## src/rtl/param_updown_counter.sv

```systemverilog
// -----------------------------------------------------------------------------
// param_updown_counter
// Parametrised modulo-(MAX_COUNT+1) up/down counter with synchronous parallel
// load (clamped to MAX_COUNT), count enable, terminal-count flag for cascading
// and a registered one-cycle wrap pulse.
//
// Optional feature macro: UDC_STICKY_OVF_EN
//   When defined, adds ovf_clr (in) and ovf_sticky (out, registered). The
//   sticky flag sets on every wrap and clears on ovf_clr. If a set and a clear
//   land on the same edge, the set wins.
// -----------------------------------------------------------------------------
module param_updown_counter #(
  parameter int WIDTH     = 4,
  parameter int MAX_COUNT = (2 ** WIDTH) - 1,
  parameter int RESET_VAL = 0
) (
  input  logic             clk,
  input  logic             reset,      // asynchronous, active-low
  input  logic [WIDTH-1:0] data_in,
  input  logic             load,
  input  logic             en,
  input  logic             up_dn,
`ifdef UDC_STICKY_OVF_EN
  input  logic             ovf_clr,
  output logic             ovf_sticky,
`endif
  output logic [WIDTH-1:0] count,
  output logic             tc,
  output logic             wrap
);

  localparam logic [WIDTH-1:0] MAX_C  = WIDTH'(MAX_COUNT);
  localparam logic [WIDTH-1:0] RST_C  = WIDTH'(RESET_VAL);
  localparam logic [WIDTH-1:0] ZERO_C = {WIDTH{1'b0}};
  localparam logic [WIDTH-1:0] ONE_C  = WIDTH'(1'b1);

  // Clamp a load value so the counter never holds a value above MAX_COUNT.
  function automatic logic [WIDTH-1:0] clamp_load(input logic [WIDTH-1:0] v);
    logic [WIDTH-1:0] r;
    if (v > MAX_C) begin
      r = MAX_C;
    end else begin
      r = v;
    end
    return r;
  endfunction

  logic [WIDTH-1:0] count_q, count_d;
  logic             wrap_q,  wrap_d;

  // Next-state selection: load beats enable, enable beats hold.
  always_comb begin
    count_d = count_q;
    wrap_d  = 1'b0;
    if (load) begin
      count_d = clamp_load(data_in);
      wrap_d  = 1'b0;
    end else if (en) begin
      case (up_dn)
        1'b1: begin
          if (count_q == MAX_C) begin
            count_d = ZERO_C;
            wrap_d  = 1'b1;
          end else begin
            count_d = count_q + ONE_C;
            wrap_d  = 1'b0;
          end
        end
        1'b0: begin
          if (count_q == ZERO_C) begin
            count_d = MAX_C;
            wrap_d  = 1'b1;
          end else begin
            count_d = count_q - ONE_C;
            wrap_d  = 1'b0;
          end
        end
        default: begin
          count_d = count_q;
          wrap_d  = 1'b0;
        end
      endcase
    end else begin
      count_d = count_q;
      wrap_d  = 1'b0;
    end
  end

  // Count and wrap registers; reset forces them immediately, independent of clk.
  always_ff @(posedge clk or negedge reset) begin
    if (!reset) begin
      count_q <= RST_C;
      wrap_q  <= 1'b0;
    end else begin
      count_q <= count_d;
      wrap_q  <= wrap_d;
    end
  end

  assign count = count_q;
  assign wrap  = wrap_q;

  // Terminal count looks only at the current value and direction, not at en,
  // so it can feed the enable of the next stage in a cascade.
  assign tc = (up_dn & (count_q == MAX_C)) | (~up_dn & (count_q == ZERO_C));

`ifdef UDC_STICKY_OVF_EN
  logic ovf_q, ovf_d;

  // Sticky overflow: a wrap on this edge sets it and overrides a clear.
  always_comb begin
    ovf_d = ovf_q;
    if (wrap_d) begin
      ovf_d = 1'b1;
    end else if (ovf_clr) begin
      ovf_d = 1'b0;
    end else begin
      ovf_d = ovf_q;
    end
  end

  // Sticky overflow register.
  always_ff @(posedge clk or negedge reset) begin
    if (!reset) begin
      ovf_q <= 1'b0;
    end else begin
      ovf_q <= ovf_d;
    end
  end

  assign ovf_sticky = ovf_q;
`endif

endmodule

```

## config.mk

```make
export PLATFORM = asap7
export DESIGN_NAME = param_updown_counter
export DESIGN_NICKNAME = d
export VERILOG_FILES = /design/src/rtl/param_updown_counter.sv
export SDC_FILE = /design/constraint.sdc
export NUM_CORES = 1
export LEC_CHECK = 0
export BUFFER_PORTS_ARGS = -buffer_cell BUFx2_ASAP7_75t_R
export CAP_MARGIN = 10
export CORE_AREA = 1 1 5.1 5.3
export CORNER = WC
export DETAILED_ROUTE_END_ITERATION = 8
export DIE_AREA = 0 0 6.1 6.3
export GPL_ROUTABILITY_DRIVEN = 0
export GPL_TIMING_DRIVEN = 0
export PLACE_DENSITY = 0.54
export REMOVE_ABC_BUFFERS = 1
export SLEW_MARGIN = 10
export SYNTH_ARGS = -nofsm -noshare
export SYNTH_HDL_FRONTEND = slang
export SYNTH_SLANG_ARGS = --single-unit
```

## constraint.sdc

```tcl
# times in ps, capacitances in fF
create_clock -name clk -period 935 [get_ports clk]
set_input_delay 46.75 -clock clk [delete_from_list [all_inputs] [get_ports clk]]
set_output_delay 46.75 -clock clk [all_outputs]
set_load 2 [all_outputs]
```

==> results.md, run 1 <==
* Pin count of the biggest net entering global routing at 8
* Mapped Area at approximately 5.2 sq um
* Slew @ Worst Pin at between 100 and 150 ps
* Compound-gate portion of the synthesized area at 14.0%
* Cts bufs inserted at 3
* CP Data Required Time at 888 ps
* Post-synth cell types at 26
* Multi-input logic area at 2.81 sq um
* Final setup vio count at 0
* Total power draw at 0.0000171 W
* YS warnings at 1
* Largest family of logic cells by synthesized area: simple AND/OR/NAND/NOR gates
* CP max FO at 6
* RSZ-0062 raised after global routing: no
* Seq/Total Area, Yosys at 36.4%
* DRT Pass-1 Iters at 2
* Core Region at 16.4 sq um
* Avg Inst Size Synth at 0.137 sq um
* Gr usage total at 3.83%
* Layout area overhead at 46.8%
* Clk sinks at 5
* Fill cells at between 100 and 150
* Die X at 6.10 um
* Worst min-delay path class: input port to async pin
* WL final at 107 um
* Final Instance Count excl. Fillers at 91
* Adder-Cell Fraction of Synth Area at 0%
* Max-cap violations at 0
* Routed vias at around 450
* Pins Over Slew Limit at 0
* # port buffers at 14
* Simple-gate share of the synthesized area at 30.5%
* Clk_skew at 2.91 ps
* Fin Setup TNS at 0 ps
* Xor/xnor share of the synthesized area at 9.52%
* Final worst-path cycle share at 41.1%
* Synth area leader: DFFASRHQNx1
* HPWL after DPL at 84.6 um
* Kind of critical path: flip-flop to output pin
* Max-slew headroom at 63.1%
* CP Launch Type: flip-flop
* Flops & latches, synth at 5
* Global-route wire length before repair at 173 um
* Initial DRC count at 4
* Die H at 6.30 um
* Final hold violations at 0
* Maximum VDD drop at ~0.00046 V
* Area contributors post-synth: DFFASRHQNx1, AND4x2, AND2x2
* Setup bufs post-CTS at 0
* PwrDens at 2230 mW/mm^2
* Gr ovfl total at 0
* H-tree Lvls at 1
* Fin area at about 7.6 sq um
* CTS Buffer Depth at 2
* Clock Latency Late Sink at 52 ps
* Die area at 38.4 sq um
* Max Freq at 2600 MHz
* Starting Density at 31.7%
* Wire per inst at around 1.2 um
* Number of global-route vias before repair at 432
* Mapped Cells at 38
* Post-route DRC at 0
* Outcome: completed
* Crit path time final at 385 ps
* CTS Root Cell: BUFx2
* CTS clk-pin slew, worst paths at 20 ps
* N_diodes at 0
* Vias per std cell at just under 5
* Placement Cell Area at about 7.3 sq um
* IO Count at 15
* Synth top area share at 36.4%
* WP data arrival at 338 ps
* Sequential Area at roughly 1.9 sq um
* Layout Utilization at 46.6%
* Critical path capture point type: output pin
* # placed instances at 86
* Share of post-route cells with drive strength above 1 at 60.7%
* Post-DRT Antenna Nets at 0
* Leakage at 72.8 nW
* Layout Nets at 71
* Num rows at 15
* CTS tree: built
cells in the mapped netlist, drive strengths merged:
master and number:
OAI21 1, AND3 3, DFFASRHQN 5, OR3 1
OA221 1, XOR2 1, INV 7, AND5 1
AO21 3, NOR2 1, TIEHI 1, OA21 1
AND2 3, AND4 4, XNOR2 2, OR4 2
OR2 1
cells in the final DEF, fill, tap and decap left out, types with 2 or more instances in the layout:
master,count
AND4x2,3
AND2x2,3
AND3x1,2
DFFASRHQNx1,5
TIEHIx1,5
INVx1,3
BUFx2,19
AO21x1,2
layer usage:
metal / track usage, % / routed length (um)
M2: 7.33 / 39
M3: 6.02 / 44
M4: 2.41 / 12
M5: 3.59 / 11
M6: 0 / 0
M7: 0 / 0
report_power, final:
part / leakage [nW] / switching (W) / internal, W
clock: 3.77 / 0.00000206 / 0.00000333
combinational: 57.2 / 0.00000261 / 0.00000327
sequential: 11.8 / 0.00000104 / 0.00000468
cells by family after synthesis:
group	Yosys count
compound gates	6
xor+xnor	3
buf+inv	7
flops	5
other cells	1
simple gates	16
critical path, stage by stage (launching register included):
cell and delay [ps]:
DFFASRHQNx1 136, INVx5 21, AND4x2 57, AO21x2 38
BUFx2 32
final timing paths:
kind | startpoint | endpoint | slack (ps) | cells after the start
max in group asynchronous | reset | count[2]$_DFFE_PN0P_ | 909 | 2
worst max register to register | count[0]$_DFFE_PN0P_ | count[1]$_DFFE_PN0P_ | 605 | 4
min in group clk | en | wrap$_DFF_PN0_ | 36 | 2
worst min-delay path | reset | count[0]$_DFFE_PN0P_ | 10 | 2
worst min register to register | count[1]$_DFFE_PN0P_ | count[1]$_DFFE_PN0P_ | 141 | 2
worst max-delay path | count[0]$_DFFE_PN0P_ | tc | 550 | 4
metrics by stage:
step	setup slack, ps	hold WS [ps]
finish	550	10.4
global route	540	8.76
CTS	550	10.1
detailed placement	609	44.9
global placement	608	44.4
floorplan	610	18.5
registers in the layout (all words and copies together) (netlist names):
| name | flops |
|---|---|
| count | 4 |
| wrap | 1 |
timing repair:
action,4_1_cts,5_1_grt
hold buffers,1,0
endpoints found under the hold margin,5,0
gates resized for setup,0,0
final cells by class:
class                      count  share of cell area (%)
clock buffer                   4                    3.82
inverter                       7                    5.92
multi-input combinational     25                    36.8
sequential                     5                    24.8
tap                           30                    11.5
tie                            5                    2.86
timing repair buffer          15                    14.3
(Power assumes the default switching activity.)
==> run 2, diff against run 1 <==
==> constraint.sdc (replaced) <==
# times in ps, capacitances in fF
create_clock -name clk -period 390 [get_ports clk]
set_input_delay 19.5 -clock clk [delete_from_list [all_inputs] [get_ports clk]]
set_output_delay 19.5 -clock clk [all_outputs]
set_load 2 [all_outputs]
==> results.md, run 2 (synthesis results as in run 1) <==
* Outcome: completed
* Clock power frac at between 30% and 40%
* Leakage at about 74 nW
* Number of global-route vias before repair at 428
* Hold slack at 5.81 ps
* Core Region at 16.4 sq um
* Die area at 38.4 sq um
* RSZ-0062 raised after global routing: no
* Die X at 6.10 um
* Critical path's slowest cell: DFFASRHQNx1
* Critical-path cell list: INVx5, AND4x2, AO21x2, BUFx2
* Max-slew headroom at 63.2%
* Vias per std cell at 4.82
* # placed instances at 86
* CTS clk-pin slew, worst paths at just under 20 ps
* Max-cap violations at 0
* Crit-path leading delay family: flip-flops
* Psw at 0.0000136 W
* Clock Latency Late Sink at between 50 and 60 ps
* Post_cts resized at 0
* Maximum VDD drop at 0.00111 V
* Layout Nets at slightly above 70
* Initial DRC count at 6
* Layout Utilization at a little under half
* DRT Pass-1 Iters at 2
* CP max FO at 6
* Number of flip-flops in the largest register at 4
* Die H at 6.30 um
* # port buffers at 14
* Num rows at 15
* Routed vias at 443
* Slowest stage delay, CP at 135 ps
* Final worst-path cycle share at 91.4%
* Layout area overhead at 48.2%
* Post-route DRC at 0
* Kind of critical path: flip-flop to output pin
* Internal at 0.0000271 W
* Fin Setup TNS at 0 ps
* CP Data Required Time at 371 ps
* Comb power frac at 34.9%
* Clk sinks at 5
* M4 wire length at 12 um
* Wire per inst at roughly 1.1 um
* DR WL M3 at 44 um
* Crit path time final at 357 ps
* Commonest non-fill, non-tap cell in the layout: BUFx2
* CTS tree: built
* Number of buffer and inverter stages on the critical path at 2
* Fin area at 7.71 sq um
* CP Launch Type: flip-flop
* PwrDens at 5290 mW/mm^2
* Gr usage total at 3.76%
* Switching share of power at around 33%
* Sequential Power Share at 33.6%
* Clk_skew at 2.70 ps
* Most frequent cells in the layout: BUFx2, DFFASRHQNx1, TIEHIx1
* Pin count of the biggest net entering global routing at 8
* Pins Over Slew Limit at 0
* Worst min-delay path class: input port to async pin
* Cts bufs inserted at 3
* CTS Buffer Depth at 2
* Gr ovfl total at 0
* WL final at 105 um
* Placement Cell Area at just over 7 sq um
* H-tree Lvls at 1
* WP data arrival at 337 ps
* Final setup vio count at 0
* Max Freq at around 2800 MHz
* Post-DRT Antenna Nets at 0
* Post-route M2 wirelength at ~37 um
* Slew @ Worst Pin at 118 ps
* Final hold violations at 0
* Global-route wire length before repair at 170 um
* Share of post-route cells with drive strength above 1 at 61.3%
* N_diodes at 0
* Final Instance Count excl. Fillers at slightly above 90
* IO Count at 15
* CTS Root Cell: BUFx2
* Critical path capture point type: output pin
* HPWL after DPL at around 85 um
* Starting Density at 31.7%
[run 2: final timing paths]
path | startpoint | to | slack [ps] | cells after the start
max in group asynchronous | reset | count[2]$_DFFE_PN0P_ | 368 | 3
worst max register to register | count[0]$_DFFE_PN0P_ | count[1]$_DFFE_PN0P_ | 60 | 4
worst min register to register | count[1]$_DFFE_PN0P_ | count[1]$_DFFE_PN0P_ | 140 | 2
min in group clk | en | wrap$_DFF_PN0_ | 9 | 2
worst max-delay path | count[0]$_DFFE_PN0P_ | tc | 33 | 4
worst min-delay path | reset | wrap$_DFF_PN0_ | 6 | 3
[run 2: stage by stage]
step	total power (W)	setup WS, ps
global placement	0.0000280	62.9
floorplan	0.0000235	65.4
finish	0.0000408	33.4
CTS	0.0000412	31.8
global route	0.0000426	22.5
detailed placement	0.0000280	63.6
[run 2: final cells by class]
cell class	count	area [sq um]
Clock buffer	4	0.292
Fill cell	102	8.69
Inverter	7	0.452
Multi-Input combinational cell	25	2.81
Sequential cell	5	1.90
Tap cell	30	0.875
Tie cell	5	0.219
Timing Repair Buffer	16	1.17
[run 2: routing by layer]
metal | global-route usage (%) | vias to the layer above | share of wire (%)
M2 | 7.03 | 232 | 35
M7 | 0 | - | 0
M4 | 2.41 | 11 | 11
M5 | 3.48 | 0 | 9.5
M1 | - | 174 | -
M6 | 0 | 0 | 0
M3 | 6.02 | 26 | 42
[run 2: repair_timing]
item,4_1_cts,5_1_grt
endpoints found under the hold margin,5,0
setup buffers,0,0
hold buffers,2,0
[run 2: tightest hold or removal path, stage by stage]
cell	delay, ps
BUFx2	19
BUFx2	23
BUFx2	34
[run 2: power groups by stage]
stage | clock network (W) | registers [W] | logic, W
final | 0.0000129 | 0.0000137 | 0.0000143
after global routing | 0.0000137 | 0.0000138 | 0.0000150
after CTS | 0.0000131 | 0.0000137 | 0.0000144
after detailed placement | 0 | 0.0000139 | 0.0000141
after global placement | 0 | 0.0000139 | 0.0000141
after floorplan | 0 | 0.0000136 | 0.00000992
==> run 3, diff against run 2 <==
--- a/config.mk
+++ b/config.mk
@@ -13,6 +13,7 @@
 export DIE_AREA = 0 0 6.1 6.3
 export GPL_ROUTABILITY_DRIVEN = 0
 export GPL_TIMING_DRIVEN = 0
+export HOLD_SLACK_MARGIN = 12.0
 export PLACE_DENSITY = 0.54
 export REMOVE_ABC_BUFFERS = 1
 export SLEW_MARGIN = 10
==> results.md, run 3 (synthesis results as in run 1) <==
* Outcome: completed
* Share of post-route cells with drive strength above 1 at 62.5%
* Post_cts resized at 0
* Final setup margin at 33.4 ps
* Crit path time final at around 360 ps
* Leakage at about 76 nW
* Critical path's slowest cell: DFFASRHQNx1
* Total power draw at 0.0000411 W
* Max-cap violations at 0
* Post-route DRC at 0
* Global-route wire length before repair at 176 um
* Post-DRT Antenna Nets at 0
* N_diodes at 0
* Die X at 6.10 um
* Number of global-route vias before repair at 448
* Final setup vio count at 0
* Worst r2r path cells at 4
* Fin Setup TNS at 0 ps
* Reg2reg start: count[0]$_DFFE_PN0P_
* Setup bufs post-CTS at 0
* Cts bufs inserted at 3
* Wire per inst at 1.14 um
* Final hold violations at 0
* Number of buffer and inverter stages on the critical path at 2
* Layout Nets at 74
* Die H at 6.30 um
* WP data arrival at 337 ps
* Max-slew headroom at 63.2%
* CP Launch Type: flip-flop
* CP max FO at 6
* Slew @ Worst Pin at ~120 ps
* Flop-to-flop setup slack at 60 ps
* Kind of critical path: flip-flop to output pin
* Worst r2r dst: count[1]$_DFFE_PN0P_
* CP startpoint: count[0]$_DFFE_PN0P_
* RSZ-0062 raised after global routing: no
* IO Count at 15
* Gr usage total at between 3 and 4%
* Critical-path cell list: INVx5, AND4x2, AO21x2, BUFx2
* HPWL after DPL at 84.6 um
* Crit-path leading delay family: flip-flops
* Slowest stage delay, CP at roughly 140 ps
* CTS clk-pin slew, worst paths at 19 ps
* Fin area at 7.86 sq um
* Pin count of the biggest net entering global routing at 8
* Clk_skew at about 2.7 ps
* Commonest non-fill, non-tap cell in the layout: BUFx2
* DRT Pass-1 Iters at 2
* CTS tree: built
* Layout area overhead at 51.0%
* Post-route M2 wirelength at approximately 40 um
* Worst min-delay path class: input port to flip-flop
* Num rows at 15
* Final worst-path cycle share at 91.4%
* Placement Cell Area at slightly above 7 sq um
* Core Region at between 15 and 20 sq um
* Vias per std cell at approximately 4.8
* Number of flip-flops in the largest register at 4
* WL final at 107 um
* CP Data Required Time at 371 ps
* Most frequent cells in the layout: BUFx2, DFFASRHQNx1, TIEHIx1
* Pins Over Slew Limit at 0
* Critical path capture point type: output pin
* Max Freq at 2800 MHz
* CTS Root Cell: BUFx2
* Crit path capture: tc
* DR WL M3 at about 46 um
* Gr ovfl total at 0
* Clock Latency Late Sink at around 52 ps
* PwrDens at 5230 mW/mm^2
* Place WS at 63.6 ps
* H-tree Lvls at 1
* Clk sinks at 5
* CTS Buffer Depth at 2
* Maximum VDD drop at 0.00107 V
* # port buffers at 14
* Critical path depth at 4
* Die area at 38.4 sq um
* Initial DRC count at 3
* Starting Density at 31.7%
* M4 wire length at 11 um
* Routed vias at about 450
## run 3: worst min-delay path by stage
| stage | cells after the start | slack, ps | endpoint | startpoint |
|---|---|---|---|---|
| 4_1_cts | 3 | 20 | count[0]$_DFFE_PN0P_ | data_in[0] |
| 2_1_floorplan | 0 | -9 | count[0]$_DFFE_PN0P_ | reset |
| 3_3_place_gp | 1 | 17 | wrap$_DFF_PN0_ | reset |
| 3_5_place_dp | 1 | 18 | wrap$_DFF_PN0_ | reset |
| 5_1_grt | 2 | 17 | count[2]$_DFFE_PN0P_ | data_in[2] |
| 6_report | 2 | 20 | count[2]$_DFFE_PN0P_ | data_in[2] |
## run 3: per-stage QoR
| step | hold slack, ps | util, % | std cells |
|---|---|---|---|
| after floorplan | -8.75 | - | 42 |
| after global placement | 17.1 | 44.4 | 86 |
| after detailed placement | 17.7 | 44.4 | 86 |
| after CTS | 19.5 | 47.9 | 94 |
| after global routing | 17.2 | 47.9 | 94 |
| final | 20.1 | 47.9 | 94 |
## run 3: metal layers
| metal | vias to the layer above | part of all wire [%] | global-route usage [%] |
|---|---|---|---|
| M7 | - | 0 | 0 |
| M6 | 0 | 0 | 0 |
| M5 | 0 | 9.3 | 3.48 |
| M4 | 11 | 10 | 2.18 |
| M3 | 26 | 43 | 6.35 |
| M2 | 236 | 36 | 7.34 |
| M1 | 178 | - | - |
## run 3: power breakdown
group,internal (W),leakage [nW],switching (W)
sequential,0.0000112,11.8,0.00000248
combinational,0.00000812,60.1,0.00000634
clock,0.00000799,3.77,0.00000487
total,0.0000273,75.6,0.0000137
## run 3: cell type report
cell class	count	area (sq um)
fill	102	8.54
multi-input combinational	25	2.81
sequential	5	1.90
timing repair buffer	18	1.31
tap	30	0.875
inverter	7	0.452
clock buffer	4	0.292
tie	5	0.219
## run 3: timing repair
item / in CTS / in global routing
setup endpoints to repair: 0 / 0
hold buffers: 4 / 0
hold endpoints to repair: 6 / 0
